This run uses the IHP SG13G2 PDK with a modified .lib file. The gates' delay, capacitance and power values were changed, so the results differ from those of the original IHP SG13G2. The other PDK files (.lef, .gds, wire RC) are unchanged.

File: src/rtl/gpio_irq.sv
// GPIO peripheral with per-pin direction, atomic set/clear/toggle of the
// outputs, a configurable-depth input synchroniser, and per-pin level/edge
// interrupt detection. Interrupt status is sticky and write-1-to-clear.
// All interrupts are combined onto one active-high line.
//
// Bus handshake: we_i and re_i are single-cycle strobes with no backpressure.
// An access completes at the clk_i edge where its strobe is high. Read data
// appears on rdata_o after that edge and holds until the next read. When a
// read and a write happen together, the read returns the value from before
// the write.
module gpio_irq #(
    parameter int unsigned      WIDTH       = 8,
    parameter int unsigned      SYNC_STAGES = 2,
    parameter logic [WIDTH-1:0] RST_OUT     = '0
) (
    input  logic             clk_i,
    input  logic             rst_i,
    input  logic [31:0]      addr_i,
    input  logic [31:0]      wdata_i,
    input  logic             we_i,
    input  logic             re_i,
    output logic [31:0]      rdata_o,
    input  logic [WIDTH-1:0] gpio_i,
    output logic [WIDTH-1:0] gpio_o,
    output logic [WIDTH-1:0] gpio_oe_o,
    output logic             irq_o
);

    // Word index of each register (address bits [7:2])
    localparam logic [5:0] REG_DATA_OUT   = 6'h00;
    localparam logic [5:0] REG_DIR        = 6'h01;
    localparam logic [5:0] REG_DATA_IN    = 6'h02;
    localparam logic [5:0] REG_OUT_SET    = 6'h03;
    localparam logic [5:0] REG_OUT_CLR    = 6'h04;
    localparam logic [5:0] REG_OUT_TGL    = 6'h05;
    localparam logic [5:0] REG_IRQ_EN     = 6'h06;
    localparam logic [5:0] REG_IRQ_TYPE   = 6'h07;
    localparam logic [5:0] REG_IRQ_POL    = 6'h08;
    localparam logic [5:0] REG_IRQ_STATUS = 6'h09;

    logic [WIDTH-1:0] data_out_q,   data_out_d;
    logic [WIDTH-1:0] dir_q,        dir_d;
    logic [WIDTH-1:0] irq_en_q,     irq_en_d;
    logic [WIDTH-1:0] irq_type_q,   irq_type_d;
    logic [WIDTH-1:0] irq_pol_q,    irq_pol_d;
    logic [WIDTH-1:0] irq_status_q, irq_status_d;
    logic [WIDTH-1:0] prev_q,       prev_d;
    logic [WIDTH-1:0] sync_q [SYNC_STAGES];
    logic [WIDTH-1:0] sync_d [SYNC_STAGES];
    logic [31:0]      rdata_q,      rdata_d;

    logic [5:0]       reg_idx;
    logic [WIDTH-1:0] wval;
    logic [WIDTH-1:0] s_in;
    logic [WIDTH-1:0] edge_hit;
    logic [WIDTH-1:0] level_hit;
    logic [WIDTH-1:0] detect;
    logic [WIDTH-1:0] w1c;
    logic [31:0]      rd_val;
    logic             unused_bits;

    assign reg_idx = addr_i[7:2];
    assign wval    = wdata_i[WIDTH-1:0];
    assign s_in    = sync_q[SYNC_STAGES-1];

    // Address byte-offset and upper bits take no part in decode.
    // Data bits above WIDTH are dropped on write.
    assign unused_bits = ^{addr_i[31:8], addr_i[1:0], wdata_i};

    // Pin synchroniser chain and one-cycle history for edge detection
    always_comb begin
        sync_d[0] = gpio_i;
        for (int i = 1; i < int'(SYNC_STAGES); i++) begin
            sync_d[i] = sync_q[i-1];
        end
        prev_d = s_in;
    end

    // Per-pin detect: polarity selects high/rising (1) or low/falling (0)
    always_comb begin
        edge_hit  = (irq_pol_q & s_in & ~prev_q) | (~irq_pol_q & ~s_in & prev_q);
        level_hit = ~(s_in ^ irq_pol_q);
        detect    = (irq_type_q & edge_hit) | (~irq_type_q & level_hit);
    end

    // Register writes. A set condition in the same cycle as a W1C wins.
    always_comb begin
        data_out_d = data_out_q;
        dir_d      = dir_q;
        irq_en_d   = irq_en_q;
        irq_type_d = irq_type_q;
        irq_pol_d  = irq_pol_q;
        w1c        = '0;
        if (we_i) begin
            case (reg_idx)
                REG_DATA_OUT:   data_out_d = wval;
                REG_DIR:        dir_d      = wval;
                REG_OUT_SET:    data_out_d = data_out_q | wval;
                REG_OUT_CLR:    data_out_d = data_out_q & ~wval;
                REG_OUT_TGL:    data_out_d = data_out_q ^ wval;
                REG_IRQ_EN:     irq_en_d   = wval;
                REG_IRQ_TYPE:   irq_type_d = wval;
                REG_IRQ_POL:    irq_pol_d  = wval;
                REG_IRQ_STATUS: w1c        = wval;
                default:        ;
            endcase
        end
        irq_status_d = (irq_status_q & ~w1c) | detect;
    end

    // Read mux. Registers are zero-extended, and write-only or unmapped offsets read 0.
    always_comb begin
        rd_val = '0;
        case (reg_idx)
            REG_DATA_OUT:   rd_val[WIDTH-1:0] = data_out_q;
            REG_DIR:        rd_val[WIDTH-1:0] = dir_q;
            REG_DATA_IN:    rd_val[WIDTH-1:0] = s_in;
            REG_IRQ_EN:     rd_val[WIDTH-1:0] = irq_en_q;
            REG_IRQ_TYPE:   rd_val[WIDTH-1:0] = irq_type_q;
            REG_IRQ_POL:    rd_val[WIDTH-1:0] = irq_pol_q;
            REG_IRQ_STATUS: rd_val[WIDTH-1:0] = irq_status_q;
            default:        rd_val = '0;
        endcase
        rdata_d = re_i ? rd_val : rdata_q;
    end

    // State registers with asynchronous reset
    always_ff @(posedge clk_i or posedge rst_i) begin
        if (rst_i) begin
            data_out_q   <= RST_OUT;
            dir_q        <= '0;
            irq_en_q     <= '0;
            irq_type_q   <= '0;
            irq_pol_q    <= '0;
            irq_status_q <= '0;
            prev_q       <= '0;
            rdata_q      <= '0;
            for (int i = 0; i < int'(SYNC_STAGES); i++) begin
                sync_q[i] <= '0;
            end
        end else begin
            data_out_q   <= data_out_d;
            dir_q        <= dir_d;
            irq_en_q     <= irq_en_d;
            irq_type_q   <= irq_type_d;
            irq_pol_q    <= irq_pol_d;
            irq_status_q <= irq_status_d;
            prev_q       <= prev_d;
            rdata_q      <= rdata_d;
            for (int i = 0; i < int'(SYNC_STAGES); i++) begin
                sync_q[i] <= sync_d[i];
            end
        end
    end

    assign rdata_o   = rdata_q;
    assign gpio_o    = data_out_q;
    assign gpio_oe_o = dir_q;
    assign irq_o     = |(irq_status_q & irq_en_q);

endmodule
File: config.mk
export PLATFORM = ihp-sg13g2
export DESIGN_NAME = gpio_irq
export DESIGN_NICKNAME = d
export VERILOG_FILES = /design/src/rtl/gpio_irq.sv
export SDC_FILE = /design/constraint.sdc
export NUM_CORES = 1
export LEC_CHECK = 0
export BUFFER_PORTS_ARGS = -buffer_cell sg13g2_buf_2
export CAP_MARGIN = 20
export CORE_MARGIN = 22
export CORE_UTILIZATION = 54
export CTS_BUF_LIST = sg13g2_buf_8
export DETAILED_ROUTE_END_ITERATION = 10
export LIB_FILES = /design/modified/sg13g2_stdcell_typ_1p20V_25C.lib
export PLACE_DENSITY = 0.84
export SETUP_SLACK_MARGIN = 0.3
export SYNTH_ARGS = -nofsm -noshare
export SYNTH_HDL_FRONTEND = slang
export SYNTH_SLANG_ARGS = --single-unit
File: constraint.sdc
create_clock -name clk_i -period 2.5 [get_ports clk_i]
set_input_delay 0.125 -clock clk_i [delete_from_list [all_inputs] [get_ports clk_i]]
set_output_delay 0.125 -clock clk_i [all_outputs]
set_load 0.005 [all_outputs]
File: ihp-sg13g2_excerpts/config.mk
# From ihp-sg13g2/config.mk (excerpt)
# A value set with ?= is a default, which the design's own settings replace.
export DONT_USE_CELLS += \
sg13g2_lgcp_1 \
sg13g2_sighold \
sg13g2_slgcp_1 \
sg13g2_dfrbp_2
export IO_PLACER_V ?= Metal2
export IO_PLACER_H ?= Metal3
export CORE_MARGIN ?= 17.5
export PLACE_DENSITY ?= 0.65
export MIN_ROUTING_LAYER    ?= Metal2
export MAX_ROUTING_LAYER    ?= Metal5
File: ihp-sg13g2_excerpts/tech.lef
# From ihp-sg13g2/lef/sg13g2_tech.lef (excerpt)
LAYER Metal1
  TYPE ROUTING ;
  DIRECTION HORIZONTAL ;
  PITCH 0.42 ;
  WIDTH 0.16 ;
END Metal1
LAYER Metal2
  TYPE ROUTING ;
  DIRECTION VERTICAL ;
  PITCH 0.48 ;
  WIDTH 0.20 ;
END Metal2
LAYER Metal3
  TYPE ROUTING ;
  DIRECTION HORIZONTAL ;
  PITCH 0.42 ;
  WIDTH 0.20 ;
END Metal3
LAYER Metal4
  TYPE ROUTING ;
  DIRECTION VERTICAL ;
  PITCH 0.48 ;
  WIDTH 0.20 ;
END Metal4
LAYER Metal5
  TYPE ROUTING ;
  DIRECTION HORIZONTAL ;
  PITCH 0.42 ;
  WIDTH 0.20 ;
END Metal5
# From ihp-sg13g2/lef/sg13g2_stdcell.lef (excerpt)
SITE CoreSite
  CLASS CORE ;
  SIZE 0.48 BY 3.78 ;
END CoreSite
File: ihp-sg13g2_excerpts/setRC.tcl
# From ihp-sg13g2/setRC.tcl (excerpt)
# Resistance in kohm and capacitance in pF, per um of wire. Final timing uses extracted values instead.
set_layer_rc -layer Metal2 -resistance 2.53519E-03 -capacitance 1.69121E-04
set_layer_rc -layer Metal3 -resistance 1.54329E-03 -capacitance 1.82832E-04
set_layer_rc -layer Metal4 -resistance 6.31424E-04 -capacitance 1.66454E-04
set_layer_rc -layer Metal5 -resistance 6.84051E-04 -capacitance 8.57431E-05
set_wire_rc -signal -resistance 2.07259E-03 -capacitance 1.73072E-04
set_wire_rc -clock -resistance 2.48603E-03 -capacitance 1.44812E-04
File: ihp-sg13g2_excerpts/modified/cells.lib
/* modified .lib (not the original values) */
/* Excerpt of the modified library that the flow read. It holds, for a selection of cell families,
   the type with the most instances after synthesis of run 1. Some cells of the worst setup path
   after layout of run 1 are included. Some of that path's arcs have their delay table, with only
   the index points near the path's slews and loads. Of an arc's conditions, only those that set its
   delay on the path are kept. The other tables are samples, cut to their first index points.
   Everything else is left out. */
/* /design/modified/sg13g2_stdcell_typ_1p20V_25C.lib (modified) */
library (sg13g2_stdcell_typ_1p20V_25C) {
  delay_model : table_lookup;
  capacitive_load_unit (1,pf);
  leakage_power_unit : "1pW";
  time_unit : "1ns";
  voltage_unit : "1V";
  nom_voltage : 1.2;
  power_lut_template (POWER_7x7ds1) {
    variable_1 : input_transition_time;
    variable_2 : total_output_net_capacitance;
  }
  lu_table_template (TIMING_DELAY_7x7ds1) {
    variable_1 : input_net_transition;
    variable_2 : total_output_net_capacitance;
  }
  power_lut_template (passive_POWER_7x1ds1) {
    variable_1 : input_transition_time;
  }
  cell (sg13g2_a22oi_1) {
    area : 10.8486;
    cell_leakage_power : 193.022;
    pin (Y) {
      direction : "output";
      function : "!((A1*A2)+(B1*B2))";
      max_capacitance : 0.3;
      timing () {
        related_pin : "A1";
        timing_sense : negative_unate;
        timing_type : combinational;
        cell_rise (TIMING_DELAY_7x7ds1) {
          index_1 ("0.0186, 0.0966");
          index_2 ("0.001, 0.0234");
          values ( \
            "0.0556976, 0.191116", \
            "0.0844888, 0.225422" \
          );
        }
      }
    }
    pin (A1) {
      direction : "input";
      capacitance : 0.00282429;
    }
    pin (A2) {
      direction : "input";
      capacitance : 0.00281708;
    }
    pin (B1) {
      direction : "input";
      capacitance : 0.00276446;
    }
    pin (B2) {
      direction : "input";
      capacitance : 0.002744;
    }
  }
  cell (sg13g2_and3_1) {
    area : 12.7008;
    cell_leakage_power : 275.725;
    pin (X) {
      direction : "output";
      function : "(A*B*C)";
      max_capacitance : 0.3;
      timing () {
        related_pin : "A";
        timing_sense : positive_unate;
        timing_type : combinational;
        cell_rise (TIMING_DELAY_7x7ds1) {
          index_1 ("0.0186, 0.0966");
          index_2 ("0.001, 0.0234, 0.039");
          values ( \
            "0.0854054, 0.157233, 0.198997", \
            "0.115615, 0.187927, 0.229966" \
          );
        }
      }
    }
    pin (A) {
      direction : "input";
      capacitance : 0.00243429;
    }
    pin (B) {
      direction : "input";
      capacitance : 0.00241383;
    }
    pin (C) {
      direction : "input";
      capacitance : 0.00242158;
    }
  }
  cell (sg13g2_buf_1) {
    area : 7.2576;
    cell_leakage_power : 125.761;
    pin (X) {
      direction : "output";
      function : "A";
      max_capacitance : 0.3;
    }
    pin (A) {
      direction : "input";
      capacitance : 0.00183335;
    }
  }
  cell (sg13g2_buf_2) {
    area : 9.072;
    pin (X) {
      direction : "output";
      function : "A";
      max_capacitance : 0.6;
      timing () {
        related_pin : "A";
        timing_sense : positive_unate;
        timing_type : combinational;
        cell_fall (TIMING_DELAY_7x7ds1) {
          index_1 ("0.0186, 0.0966");
          index_2 ("0.001, 0.0468, 0.078");
          values ( \
            "0.0781411, 0.156887, 0.201864", \
            "0.124581, 0.204991, 0.250076" \
          );
        }
      }
    }
    pin (A) {
      direction : "input";
      capacitance : 0.0021216;
    }
  }
  cell (sg13g2_dfrbpq_1) {
    area : 48.9888;
    cell_leakage_power : 571.778;
    pin (Q) {
      direction : "output";
      function : "IQ";
      max_capacitance : 0.3;
      timing () {
        related_pin : "CLK";
        timing_sense : non_unate;
        timing_type : rising_edge;
        cell_rise (TIMING_DELAY_7x7ds1) {
          index_1 ("0.0186, 0.0966");
          index_2 ("0.001, 0.0234, 0.039");
          values ( \
            "0.165691, 0.234849, 0.280764", \
            "0.205516, 0.275284, 0.321322" \
          );
        }
      }
    }
    pin (CLK) {
      direction : "input";
      capacitance : 0.00276968;
      internal_power () {
        rise_power (passive_POWER_7x1ds1) {
          index_1 ("0.0186, 0.0966");
          values ( \
            "0.00872697, 0.0084218" \
          );
        }
      }
    }
    pin (D) {
      direction : "input";
      capacitance : 0.00141962;
    }
    pin (RESET_B) {
      direction : "input";
      capacitance : 0.00508666;
    }
    ff (IQ,IQN) {
      clear : "RESET_B'";
      clocked_on : "CLK";
      next_state : "D";
    }
  }
  cell (sg13g2_inv_1) {
    area : 5.4432;
    cell_leakage_power : 68.0435;
    pin (Y) {
      direction : "output";
      function : "!(A)";
      max_capacitance : 0.3;
      timing () {
        related_pin : "A";
        timing_sense : negative_unate;
        timing_type : combinational;
        cell_rise (TIMING_DELAY_7x7ds1) {
          index_1 ("0.0186, 0.0966");
          index_2 ("0.001, 0.0234, 0.039");
          values ( \
            "0.0222099, 0.0916887, 0.138388", \
            "0.0430201, 0.137569, 0.186129" \
          );
        }
      }
    }
    pin (A) {
      direction : "input";
      capacitance : 0.00312552;
    }
  }
  cell (sg13g2_mux2_1) {
    area : 18.144;
    cell_leakage_power : 438.483;
    pin (X) {
      direction : "output";
      function : "(!S*A0)+(S*A1)";
      max_capacitance : 0.3;
      timing () {
        related_pin : "S";
        timing_sense : positive_unate;
        timing_type : combinational;
        when : "(!A0 * A1)";
        cell_fall (TIMING_DELAY_7x7ds1) {
          index_1 ("0.3294, 0.6408");
          index_2 ("0.001, 0.0234, 0.039");
          values ( \
            "0.206086, 0.281162, 0.320246", \
            "0.256831, 0.338828, 0.379076" \
          );
        }
      }
      internal_power () {
        related_pin : "S";
        rise_power (POWER_7x7ds1) {
          index_1 ("0.0186, 0.0966");
          index_2 ("0.001, 0.0234");
          values ( \
            "0.0056276, 0.00586357", \
            "0.00557097, 0.00579497" \
          );
        }
      }
    }
    pin (A0) {
      direction : "input";
      capacitance : 0.00208541;
    }
    pin (A1) {
      direction : "input";
      capacitance : 0.00216346;
    }
    pin (S) {
      direction : "input";
      capacitance : 0.00378773;
    }
  }
  cell (sg13g2_nand3_1) {
    area : 9.072;
    cell_leakage_power : 120.315;
    pin (Y) {
      direction : "output";
      function : "!(A*B*C)";
      max_capacitance : 0.3;
      timing () {
        related_pin : "B";
        timing_sense : negative_unate;
        timing_type : combinational;
        cell_fall (TIMING_DELAY_7x7ds1) {
          index_1 ("0.174, 0.3294, 0.6408");
          index_2 ("0.0648, 0.108");
          values ( \
            "0.559664, 0.845566", \
            "0.632571, 0.919935", \
            "0.765847, 1.06663" \
          );
        }
      }
    }
    pin (A) {
      direction : "input";
      capacitance : 0.00296616;
    }
    pin (B) {
      direction : "input";
      capacitance : 0.00309977;
    }
    pin (C) {
      direction : "input";
      capacitance : 0.00306855;
    }
  }
  cell (sg13g2_nor2_2) {
    area : 10.8864;
    pin (Y) {
      direction : "output";
      function : "!(A+B)";
      max_capacitance : 0.3;
      timing () {
        related_pin : "B";
        timing_sense : negative_unate;
        timing_type : combinational;
        cell_rise (TIMING_DELAY_7x7ds1) {
          index_1 ("0.0186, 0.0966, 0.174");
          index_2 ("0.0234, 0.039");
          values ( \
            "0.117194, 0.17107", \
            "0.157226, 0.212311", \
            "0.190703, 0.250661" \
          );
        }
      }
    }
    pin (A) {
      direction : "input";
      capacitance : 0.00580332;
    }
    pin (B) {
      direction : "input";
      capacitance : 0.00560432;
    }
  }
  cell (sg13g2_nor2b_1) {
    area : 9.072;
    cell_leakage_power : 281.357;
    pin (Y) {
      direction : "output";
      function : "!(A+!B_N)";
      max_capacitance : 0.3;
    }
    pin (A) {
      direction : "input";
      capacitance : 0.00292348;
    }
    pin (B_N) {
      direction : "input";
      capacitance : 0.00226593;
    }
  }
  cell (sg13g2_o21ai_1) {
    area : 9.072;
    cell_leakage_power : 127.906;
    pin (Y) {
      direction : "output";
      function : "!((A1+A2)*B1)";
      max_capacitance : 0.3;
      timing () {
        related_pin : "A1";
        timing_sense : negative_unate;
        timing_type : combinational;
        cell_rise (TIMING_DELAY_7x7ds1) {
          index_1 ("0.0186, 0.0966, 0.174");
          index_2 ("0.001, 0.0234, 0.039");
          values ( \
            "0.0634994, 0.212446, 0.314435", \
            "0.0905809, 0.24323, 0.345488", \
            "0.10819, 0.269577, 0.372209" \
          );
        }
      }
      internal_power () {
        related_pin : "B1";
        rise_power (POWER_7x7ds1) {
          index_1 ("0.0186, 0.0966");
          index_2 ("0.001, 0.0234");
          values ( \
            "0.00134639, 0.00175468", \
            "0.00122446, 0.00156704" \
          );
        }
      }
    }
    pin (A1) {
      direction : "input";
      capacitance : 0.00273096;
    }
    pin (A2) {
      direction : "input";
      capacitance : 0.00270589;
    }
    pin (B1) {
      direction : "input";
      capacitance : 0.0025998;
    }
  }
  cell (sg13g2_or3_1) {
    area : 12.7008;
    cell_leakage_power : 138.992;
    pin (X) {
      direction : "output";
      function : "(A+B+C)";
      max_capacitance : 0.3;
      timing () {
        related_pin : "A";
        timing_sense : positive_unate;
        timing_type : combinational;
        cell_fall (TIMING_DELAY_7x7ds1) {
          index_1 ("0.0186, 0.0966");
          index_2 ("0.0234, 0.039");
          values ( \
            "0.226621, 0.267902", \
            "0.256228, 0.297899" \
          );
        }
      }
    }
    pin (A) {
      direction : "input";
      capacitance : 0.00238669;
    }
    pin (B) {
      direction : "input";
      capacitance : 0.00232542;
    }
    pin (C) {
      direction : "input";
      capacitance : 0.00221083;
    }
  }
  cell (sg13g2_tielo) {
    area : 7.2576;
    cell_leakage_power : 69.9961;
    pin (L_LO) {
      direction : "output";
      function : "0";
    }
  }
  cell (sg13g2_xnor2_1) {
    area : 14.5152;
    cell_leakage_power : 280.464;
    pin (Y) {
      direction : "output";
      function : "!(A^B)";
      max_capacitance : 0.3;
      timing () {
        related_pin : "A";
        timing_sense : non_unate;
        timing_type : combinational;
        cell_rise (TIMING_DELAY_7x7ds1) {
          index_1 ("0.0186, 0.0966, 0.174");
          index_2 ("0.001, 0.0234");
          values ( \
            "0.0875777, 0.300128", \
            "0.13192, 0.351919", \
            "0.159466, 0.396651" \
          );
        }
      }
    }
    pin (A) {
      direction : "input";
      capacitance : 0.00612775;
    }
    pin (B) {
      direction : "input";
      capacitance : 0.00554626;
    }
  }
}
# results with the modified .lib
; Yosys cells after proc, flatten, opt, wreduce, memory -nomap -nowiden
; Cells that the tools add are included.
[op_classes]
mux = 4
n_bitwise = 22
n_eq_ne = 9
reduce_logical = 8
[ops]
columns = op, n
row1 = AND 8 bit, 9
row2 = inverter 8 bit, 7
row3 = case mux 8 bit (7 select lines), 1
row4 = bitwise OR 8 bit, 4
row5 = case mux 8 bit (4 select lines), 1
row6 = == test 6 x 3 -> 1 bit (second input constant), 4
row7 = 2-to-1 mux 8 bit, 2
row8 = bitwise XOR 8 bit, 2
row9 = == test 6 x 2 -> 1 bit (second input constant), 2
row10 = == test 6 x 4 -> 1 bit (second input constant), 2
row11 = AND reduction 2 bit, 5
row12 = OR reduction 8 bit, 1
row13 = == test 6 x 1 -> 1 bit (second input constant), 1
row14 = logical NOT 6 bit, 1
row15 = nonzero test 4 bit, 1
[word_totals]
register_bits = 80
inputBits = 76
output_inout_bits = 49

; Logic depth before layout (Yosys ltp)
; Gate-level depths: netlist of run 1.
[depth]
word_depth = 7
mapped_depth = 7
depth_no_buf = 4

; Worst setup path after synthesis of run 1
; Ideal clock, no wire load.
[synth_timing]
kind = input to register
from = in addr_i[4]
to = reg irq_pol_q[0]
t_required_ns = 2.372
slack_ns = 1.347
path_stages = 7
arrival_ns = 1.025
cell_sequence = buf_8 nor4_2 nand4_1 buf_4 buf_16 nand2_1 o21ai_1
[synth_via]
elab_chain_len = 2
[synth_lines]
columns = item, line
row1 = from (decl), 18  ; input logic [31:0] addr_i,
row2 = == test 6 x 4 -> 1 bit, 95  ; case (reg_idx)
row3 = AND reduction 2 bit (no line), n/a
row4 = to (signal assigned), 146  ; irq_pol_q <= irq_pol_d;
row5 = to (decl), 45  ; logic [WIDTH-1:0] irq_pol_q, irq_pol_d;
; Every way passes these cells.
; A chain may end at the register's enable or synchronous reset.

; Worst setup path after layout of run 1
[layout_timing]
from = in addr_i[6]
to = reg irq_type_q[7]
[layout_via]
elab_chain_len = 2
[layout_lines]
columns = item, line
row1 = == test 6 x 3 -> 1 bit, 95
row2 = AND reduction 2 bit (no line), n/a
row3 = to (signal assigned), 145  ; irq_type_q <= irq_type_d;
row4 = to (decl), 44  ; logic [WIDTH-1:0] irq_type_q, irq_type_d;
; Every way passes these cells.

; Use of the excerpt's cells after synthesis of run 1
[synth_cells_by_type]
columns = lib_cell, n, total_area_um2
row1 = dfrbpq_1, 80, 3919.1
row2 = o21ai_1, 47, 426.4
row3 = mux2_1, 38, 689.5
row4 = buf_1, 30, 217.7
row5 = nand3_1, 25, 226.8
row6 = inv_1, 19, 103.4
row7 = a22oi_1, 17, 184.4
row8 = nor2b_1, 11, 99.8
row9 = and3_1, 8, 101.6
row10 = or3_1, 8, 101.6
row11 = buf_2, 6, 54.4
row12 = xnor2_1, 2, 29.0
row13 = nor2_2, 1, 10.9
row14 = tielo, 1, 7.3
row15 = other types (17), 84, 874.5
row16 = all cells, 377, 7046.5

; Cell delays on the worst setup path of the routed design of run 1
; With extracted wires. A load is pins plus wire; the timer also models wire resistance, so a delay can differ from the table's value at that load.
[layout_launch]
kind = input to register
input_arrival_ns = 0.1250
[layout_arcs]
columns = lib_cell, arc, edges, wire_delay_in_ns, input_slew_ns, load_pF, cell_delay_ns
row1 = buf_2, A to X, fall to fall, 0.0000, 0.0001, 0.0296, 0.1156
row2 = or3_1, A to X, fall to fall, 0.0006, 0.0726, 0.0376, 0.2843
row3 = nor2_2, B to Y, fall to rise, 0.0004, 0.1463, 0.0342, 0.2186
row4 = nand3_1, B to Y, rise to fall, 0.0004, 0.1968, 0.0685, 0.5944
row5 = mux2_1, S to X, fall to fall, 0.0010, 0.6350, 0.0042, 0.2675
[layout_capture]
arrival_ns = 1.6080
t_required_ns = 2.6590
slack_ns = 1.0511

# results with the modified .lib
==> results of run 1 <==
## metrics by stage
| step | std cells | power, uW | util (%) | setup WS (ns) |
|---|---|---|---|---|
| after floorplan | 400 | 1674 | - | 0.6430 |
| after global placement | 445 | 1780 | 58.54 | 0.7988 |
| after detailed placement | 445 | 1795 | 58.54 | 0.7686 |
| after CTS | 470 | 2601 | 62.66 | 1.067 |
| after global routing | 470 | 2687 | 62.66 | 0.9867 |
| final | 470 | 2590 | 62.66 | 1.051 |
## sequential cells by signal, indices dropped and copies added, names as in the netlist
register      count
prev_d            8
irq_pol_q         8
rdata_o           8
irq_status_q      8
irq_en_q          8
gpio_oe_o         8
gpio_o            8
prev_q            8
sync_d            8
irq_type_q        8
## worst max-delay path: cells and delay by family
kind	cells	cell delay [ns]
buffers and inverters	1	0.12
multiplexers	1	0.27
AND/OR/NAND/NOR	3	1.09
## power breakdown
part | switching [uW] | internal (uW)
sequential | 64.7 | 1460
clock | 299 | 503
combinational | 135 | 125
## per-layer routing
| metal | vias to the layer above | global-route usage [%] | part of all wire, % |
|---|---|---|---|
| Metal5 | - | 0 | 0 |
| Metal4 | 0 | 0.4328 | 4.0 |
| Metal3 | 106 | 11.84 | 43 |
| Metal2 | 1407 | 19.72 | 53 |
| Metal1 | 1552 | - | - |
## placed cells by master (no fill, tap or decap), drive strengths merged, types with 2 or more instances in the layout
cell type,count
and4,2
and2,6
inv,19
nand3,25
o21ai,47
or2,3
or3,8
nor2b,11
a221oi,6
a22oi,17
a21o,6
dfrbpq,80
nand2b,4
and3,8
a21oi,2
buf,102
dlygate4sd3,8
nor3,6
mux2,38
tielo,24
nand4,7
nor2,12
xnor2,2
nand2,23
nor4,2
## synth_stat cells (7+ instances only)
| cell | number | area, um2 |
|---|---|---|
| o21ai_1 | 47 | 426.4 |
| nand2_1 | 23 | 166.9 |
| nand4_1 | 7 | 76.20 |
| nor2b_1 | 11 | 99.79 |
| a22oi_1 | 17 | 184.4 |
| dfrbpq_1 | 80 | 3919 |
| nand3_1 | 25 | 226.8 |
| or3_1 | 8 | 101.6 |
| nor2_1 | 11 | 79.83 |
| and3_1 | 8 | 101.6 |
| inv_1 | 19 | 103.4 |
| mux2_1 | 38 | 689.5 |
| buf_1 | 30 | 217.7 |
## final timing paths
check	startpoint	to	slack, ns
setup / recovery	addr_i[6]	irq_type_q[7]	1.05
hold / removal	re_i	rdata_o[7]	0.06
setup reg to reg	prev_d[6]	rdata_o[6]	1.60
hold reg to reg	sync_d[7]	prev_d[7]	0.21
max in group asynchronous	rst_i	prev_d[4]	1.41
min in group asynchronous	rst_i	sync_d[7]	0.19
## area by class of cell
class / instances / share of cell area [%]
clock buffer: 17 / 4.961
tie: 24 / 2.155
timing repair buffer: 93 / 10.37
multi-input combinational: 237 / 32.75
sequential: 80 / 48.48
inverter: 19 / 1.279
## repair_timing
item                                    CTS  global route
hold buffers                              8             0
setup buffers                             0             0
endpoints found under the setup margin    0             0
hold endpoints to repair                  8             0
resized for setup                         0             0
## kinds of logic (layout without fill, tap and decap cells)
family	after synthesis	in the layout	synth area share (%)
xor gates and xnor gates	3	3	0.6180
AOI/OAI and AO/OA	78	78	11.24
other	1	24	0.1030
muxes	38	38	9.785
and+or+nand+nor	118	118	15.91
buffers and inverters	59	129	6.720
DFF	80	80	55.62
==> results.yml, run 1 <==
routing:
  first_iter_violations: 200
  detail-route-antenna-nets: 0
  drcViolationCount: 0
  routed_via_density: 6.521
  wl_metal4_um: 560
  wl_metal2_mm: 7.421
  vias: 3065
  wl_per_cell_um: 29.70
  first_pass_iters: 4
  wl_metal3_mm: 5.976
  wl_mm: 13.96
setup_path:
  cp-start-kind: "input pin"
  critPathSlowestCell: "nand3_1"
  cp_data_required_time_ns: 2.66
  path_max_fanout: 8
  worstPathArrival_ns: 1.61
  ff2ff_path_depth: 4
  critPathMaxStageDelay_ns: 0.59
  end_kind: "flip-flop"
  critical_path_class: "in2reg"
  cp_cell_sequence: "buf_2, or3_1, nor2_2, nand3_1, mux2_1"
cells_and_area:
  fillers: 637
  area_growth_pct: 14.70
  nets: 548
  stdcell_area_um2: 8083
  multi_input_comb_area_um2: 2647
  diodes: 0
  drive_gt1_share_pct: 14.89
  seq_area_um2: 3919
clock_network:
  htreeDepth: 4
  cts.sinks: 80
  clk_path_buf_depth: 2
  clk_pin_slew_ns: 0.04
  root_buffer: "buf_8"
  cts_tree: "built"
  insertion_delay_ns: 0.29
  numCtsBuffers: 17
timing:
  worst_slew_pin_slew_ns: 0.6350
  final.period_utilization_pct: 57.96
  fmax_mhz: 690.2
  rsz0062_at_grt: "false"
  hold_viol_final: 0
  drv_fanout: 1
  setup_viol: 0
  holdWs_ns: 0.05819
  slew_headroom_pct: 74.67
  period_minus_slack_ns: 1.449
  slew_viol_final: 0
  setup_tns_ns: 0
  skew_ns: 0.01094
outcome:
  violations: "max-fanout violations"
  status: "finished with violations"
yosys:
  synth_cell_types: 31
  avgSynthCellArea_um2: 18.69
  ys_seq_area_share_pct: 55.62
  synth_ff_type: "dfrbpq_1"
  postSynthCellCount: 377
  synth_seq_cells: 80
  synth_area_um2: 7047
  yosysWarnings: 1
floorplan:
  pin_count: 125
  rows: 30
  die_w_um: 158.2
  die_h_um: 158.2
  dieArea_um2: 25040
  tap_cells: 0
  core_um2: 12900
  start_util_pct: 54.63
power_and_ir_drop:
  max-vdd-ir-drop_uv: 12200
  power.leakage_uw: 0.4299
  p_per_area_nw_per_um2: 320.5
worst_hold_path:
  min_delay_path_depth: 2
  hold_path.class: "in2reg"
global_route:
  grt_first_pass_wirelength_mm: 21.09
  grt_overflow: 0
  grt_antenna_before_repair: 0
  grt.total_usage_pct: 7.746
  grt_pass1_vias: 3083
  grt_max_degree: 17
place:
  placed_area_um2: 7552
  port_buffers: 50
  hpwl_mm: 10.90
  place_congestion: 0.5027
flow_run:
  drv_cap: 0
Power figures use the tool's default switching activity.
==> run 2, diff against run 1 <==
Settings changed: ABC_AREA set to 1, CORE_UTILIZATION 54 to 49, PLACE_DENSITY 0.84 to 0.8.
Clock period 2.5 ns to 1.16 ns, I/O delays scaled along.
# results with the modified .lib
==> run 2 against run 1 <==
  * The flow still finishes with violations (max-fanout violations)
  * Clock skew increased by 0.00050 ns
  * Combinational power increased by 140%
  * Synthesized cell count increased by 17%
  * Non-clock buffer count increased by 70
  * Clock power increased by 120%
  * Count of clock-buffer cells in the layout unchanged
  * Setup slack got worse by 0.85 ns
  * Critical path type is now reg2out
  * Critical endpoint is now irq_o
==> results.yml, run 2 <==
outcome:
  status: "finished with violations"
  violations: "max-fanout violations"
floorplan:
  core_um2: 14060
  tap_cells: 0
  dieArea_um2: 26970
  rows: 31
  die_w_um: 164.2
  start_util_pct: 50.37
  die_h_um: 164.2
  pin_count: 125
setup_path:
  r2r_setup_slack_ns: 0.29
  cp-start-kind: "flip-flop"
  critical_path_class: "reg2out"
  r2r_start: "irq_status_q[2]"
  worstPathArrival_ns: 0.90
  crit-reg2reg-capture: "rdata_o[2]"
  end_kind: "primary output"
  path_max_fanout: 3
  cp_data_required_time_ns: 1.10
  ff2ff_path_depth: 5
timing:
  holdWs_ns: 0.03450
  period_minus_slack_ns: 0.9562
  skew_ns: 0.01145
  hold_viol_final: 0
  fmax_mhz: 1046
  rsz0062_at_grt: "true"
  worst_slew_pin_slew_ns: 0.2559
  slew_headroom_pct: 89.79
  final.period_utilization_pct: 82.43
  drv_fanout: 1
  setup_tns_ns: 0
  slew_viol_final: 0
  setup_viol: 0
place:
  port_buffers: 50
  place_congestion: 0.5266
  hpwl_mm: 12.09
worst_hold_path:
  hold_start: "wdata_i[0]"
  min_to: "irq_en_q[0]"
  min_delay_path_depth: 3
  hold_path.class: "in2reg"
global_route:
  grt_overflow: 0
  grt.total_usage_pct: 8.353
  grt_pass1_vias: 3608
  grt_max_degree: 17
  grt_antenna_before_repair: 0
  grt_first_pass_wirelength_mm: 24.80
yosys:
  avgSynthCellArea_um2: 16.06
  ys_seq_area_share_pct: 55.33
  synthSimpleGateAreaFrac_pct: 17.93
  postSynthCellCount: 441
  synth_ff_type: "dfrbpq_1"
  synth-compound-area-share_pct: 14.57
  synth_area_um2: 7083
  synthMuxAreaShare_pct: 3.074
  synth_most_common_cell: "o21ai_1"
  synth_comb_area_leader: "simple AND/OR/NAND/NOR gates"
  synth_cell_types: 21
  synth_top_area_share_pct: 55.33
  yosys-top-cells-count: "o21ai_1 (86), dfrbpq_1 (80), inv_1 (43), nand2_1 (43), nor2_1 (36)"
  synth_xor_xnor_area_share_pct: 0
  synth_seq_cells: 80
  yosysWarnings: 1
  synth_area_leader_cell: "dfrbpq_1"
  ys_top_cells_by_area: "dfrbpq_1 (55%), o21ai_1 (11%), nand2_1 (4.4%)"
routing:
  detail-route-antenna-nets: 0
  wl_mm: 16.72
  wl_metal2_mm: 8.325
  vias: 3787
  wl_per_cell_um: 27.86
  first_pass_iters: 4
  wl_metal4_mm: 1.371
  wl_metal3_mm: 6.933
  drcViolationCount: 0
  first_iter_violations: 348
  routed_via_density: 6.312
cells_and_area:
  area_growth_pct: 27.64
  diodes: 0
  fillers: 675
  fin_util_pct: 64.30
  nets: 678
  final_common_cell: "o21ai_1"
  drive_gt1_share_pct: 23.50
  layout_common_cells: "o21ai_1 (86), dfrbpq_1 (71), buf_2 (68)"
clock_network:
  cts.sinks: 80
  clk_path_buf_depth: 2
  htreeDepth: 4
  insertion_delay_ns: 0.29
  clk_pin_slew_ns: 0.04
  root_buffer: "buf_8"
  cts_tree: "built"
  numCtsBuffers: 17
power_and_ir_drop:
  max-vdd-ir-drop_uv: 9695
  power.leakage_uw: 0.4645
  p_per_area_nw_per_um2: 632.9
flow_run:
  drv_cap: 0
[run 2: area by class of cell]
cell class | count | area [um2] | area share, %
clock buffer | 17 | 401.0 | 4.435
inverter | 44 | 268.5 | 2.970
multi-input combinational | 272 | 2558 | 28.30
sequential | 80 | 3935 | 43.53
tie | 24 | 174.2 | 1.927
timing repair buffer | 163 | 1704 | 18.84
[run 2: logic make-up (layout without fill, tap and decap cells)]
| family | count (synthesis) | count (layout) |
|---|---|---|
| multiplexers | 12 | 12 |
| other | 1 | 24 |
| AO/OA/AOI/OAI | 113 | 113 |
| flip-flops | 80 | 80 |
| AND/OR/NAND/NOR | 147 | 147 |
| buffers and inverters | 88 | 224 |
[run 2: critical path: stages (launching register included)]
cell and delay [ns]:
dfrbpq_2 0.21, a22oi_1 0.09, nand4_1 0.16, buf_2 0.15
[run 2: worst max path at each step]
stage | startpoint | end | slack [ns] | cells after the start
after floorplan | addr_i[6] | irq_pol_q[0] | 0.1 | 7
after global placement | addr_i[6] | rdata_o[4] | -0.11 | 8
after detailed placement | addr_i[6] | rdata_o[4] | -0.14 | 8
after CTS | irq_status_q[1] | irq_o | 0.18 | 3
after global routing | irq_status_q[2] | irq_o | 0.08 | 3
final | irq_en_q[1] | irq_o | 0.20 | 3
[run 2: through the flow]
step                area (um2)  instances  total power [uW]  worst slack (ns)
finish                    9041        600              5723            0.2038
detailed placement        7913        542              3913           -0.1384
CTS                       8805        592              5703            0.1787
floorplan                 7357        464              3614           0.09541
global placement          7913        542              3877           -0.1134
global route              9041        600              5951           0.08053
[run 2: timing repair]
action,CTS,global route
pin swaps,21,31
gates resized for setup,33,26
endpoints found under the setup margin,38,54
hold buffers,8,0
endpoints found under the hold margin,8,0
gates cloned,0,0
setup buffers,25,8
[run 2: routing by layer]
metal   GRT usage (%)  part of all wire, %
Metal2          21.06                   50
Metal3          12.95                   41
Metal4         0.3449                  8.2
Metal5        0.06655                 0.52
[run 2: power breakdown]
group,internal [uW],switching (uW)
clock,1080,664
combinational,272,363
sequential,3180,158
==> run 3, diff against run 2 <==
Clock period 1.16 ns to 0.8 ns, I/O delays scaled along.
# results with the modified .lib
==> run 3 against run 2 <==
  * The run ends with max-fanout violations, negative setup slack unresolved
  * Utilization rose by 4.1 points
  * Register-to-register slack got worse by 0.35 ns
  * Cell count rose by 3.0%
  * Critical path depth rose by 5
  * First-iteration DRC count fell by 7.2%
  * Highest routed layer unchanged
  * Clock skew fell by 0.0060 ns
  * Die area did not move
  * Total power rose by 53%
  * Global-route usage rose by 0.80 points
  * Setup slack got worse by 0.40 ns
  * Wire length rose by 8.5%
  * Final area rose by 6.3%
==> results.yml, run 3 (synthesized netlist as in run 2, its figures left out) <==
outcome:
  status: "finished with violations"
  violations: "max-fanout violations, negative setup slack"
cells_and_area:
  drive_gt1_share_pct: 29.45
  diodes: 0
  area_growth_pct: 35.71
  fin_util_pct: 68.36
  final_common_cell: "o21ai_1"
  final_cells: 618
  fillers: 603
  nets: 696
  stdcell_area_um2: 9613
  layout_common_cells: "o21ai_1 (86), buf_1 (73), buf_2 (60)"
timing:
  worst_slew_pin_slew_ns: 0.2362
  finalWorstSetupSlack_ns: -0.1999
  skew_ns: 0.005463
  period_minus_slack_ns: 0.9999
  slew_headroom_pct: 90.58
  slew_viol_final: 0
  final.period_utilization_pct: 125.0
  fmax_mhz: 1000
  drv_fanout: 1
  hold_viol_final: 0
  holdWs_ns: 0.01446
  setup_viol: 56
  rsz0062_at_grt: "true"
clock_network:
  clk_path_buf_depth: 2
  clk_pin_slew_ns: 0.04
  insertion_delay_ns: 0.29
  htreeDepth: 4
  numCtsBuffers: 17
  cts_hold_buf: 8
  root_buffer: "buf_8"
  cts_tree: "built"
  cts.sinks: 80
global_route:
  grt_max_degree: 17
  grt_pass1_vias: 3846
  grt_first_pass_wirelength_mm: 26.85
  grt_antenna_before_repair: 0
  grt.total_usage_pct: 9.158
  grt_overflow: 0
setup_path:
  crit-reg2reg-capture: "rdata_o[2]"
  critPathMaxStageDelay_ns: 0.27
  worstPathArrival_ns: 1.15
  r2r_setup_slack_ns: -0.06
  path_max_fanout: 5
  end_kind: "flip-flop"
  crit_start: "addr_i[6]"
  cp_cell_sequence: "buf_16, nor3_2, nand3_1, buf_1, buf_2, o21ai_1, nor2_1, a21oi_1"
  r2r_start: "irq_status_q[2]"
  worstSetupEndpoint: "rdata_o[4]"
  cp-start-kind: "input pin"
  critical_path_class: "in2reg"
  cp_data_required_time_ns: 0.95
  ff2ff_path_depth: 5
  critPathSlowestCell: "nand3_1"
floorplan:
  rows: 31
  die_w_um: 164.2
  dieArea_um2: 26970
  pin_count: 125
  die_h_um: 164.2
  start_util_pct: 50.37
  core_um2: 14060
  tap_cells: 0
power_and_ir_drop:
  p_per_area_nw_per_um2: 911.5
  max-vdd-ir-drop_uv: 12420
  power.leakage_uw: 0.4469
  power_uw: 8762
place:
  hpwl_mm: 12.34
  port_buffers: 50
  place_congestion: 0.5567
  placed_area_um2: 8023
  dp.cells: 555
routing:
  routed_via_density: 6.466
  first_iter_violations: 323
  detail-route-antenna-nets: 0
  drcViolationCount: 0
  vias: 3996
  wl_per_cell_um: 29.36
  first_pass_iters: 4
  wl_mm: 18.15
worst_hold_path:
  hold_path.class: "in2reg"
flow_run:
  drv_cap: 0
==> run 3: changes by cell type in the layout (fill, tap and decap cells not counted), moves of 4 or more <==
cell,delta
dfrbpq_2,+16
buf_1,+6
buf_8,+24
a21oi_1,-5
a21oi_2,+5
dfrbpq_1,-16
buf_2,-8
nand2_1,-7
buf_4,-4
nand2_2,+7
==> run 3: worst min path at each step <==
| stage | from | to | slack [ns] | cells after the start |
|---|---|---|---|---|
| global placement | gpio_i[4] | sync_d[4] | 0.15 | 1 |
| CTS | wdata_i[4] | irq_en_q[4] | -0.01 | 3 |
| floorplan | gpio_i[0] | sync_d[0] | 0.07 | 0 |
| finish | wdata_i[4] | irq_type_q[4] | 0.01 | 3 |
| detailed placement | gpio_i[2] | sync_d[2] | 0.15 | 1 |
| global route | rst_i | sync_d[4] | -0.02 | 2 |
==> run 3: through the flow <==
stage          setup TNS [ns]  setup WS, ns
2_1_floorplan          -8.535       -0.2466
6_report               -4.382       -0.1999
5_1_grt                -4.959       -0.2615
3_3_place_gp           -18.65       -0.4208
3_5_place_dp           -21.55       -0.4851
4_1_cts               -0.5461       -0.1676
==> run 3: layer usage <==
layer	part of all wire [%]	GRT usage [%]	vias up	wire, um
Metal2	50	23.90	1852	9086
Metal5	0.38	0	-	69
Metal3	42	13.59	264	7583
Metal1	-	-	1870	-
Metal4	7.7	0.4657	10	1405
==> run 3: worst max-delay path, delay by kind of cell <==
family | cells | cell delay [ns]
buffers and inverters | 3 | 0.34
AO/OA/AOI/OAI | 2 | 0.21
AND/OR/NAND/NOR | 3 | 0.56
==> run 3: power by group <==
| group | internal (uW) | switching (uW) | total, uW |
|---|---|---|---|
| Sequential | 4640 | 256 | 4900 |
| Clock | 1570 | 972 | 2540 |
| Combinational | 707 | 612 | 1320 |
| Total | 6920 | 1840 | 8760 |
==> run 3: repair_timing <==
item | in CTS | in global routing
gates resized for setup | 91 | 24
endpoints found under the setup margin | 81 | 83
hold endpoints to repair | 10 | 3
pin swaps | 37 | 34
setup buffers | 30 | 8
==> run 3: area by class of cell <==
| class | count | area, um2 | share of cell area [%] |
|---|---|---|---|
| clock buffers | 17 | 401.0 | 4.171 |
| multi-input cells | 272 | 2615 | 27.20 |
| repair buffers | 181 | 2183 | 22.71 |
| tie cells | 24 | 174.2 | 1.812 |
| inverters | 44 | 275.8 | 2.869 |
| flip-flops and latches | 80 | 3964 | 41.24 |
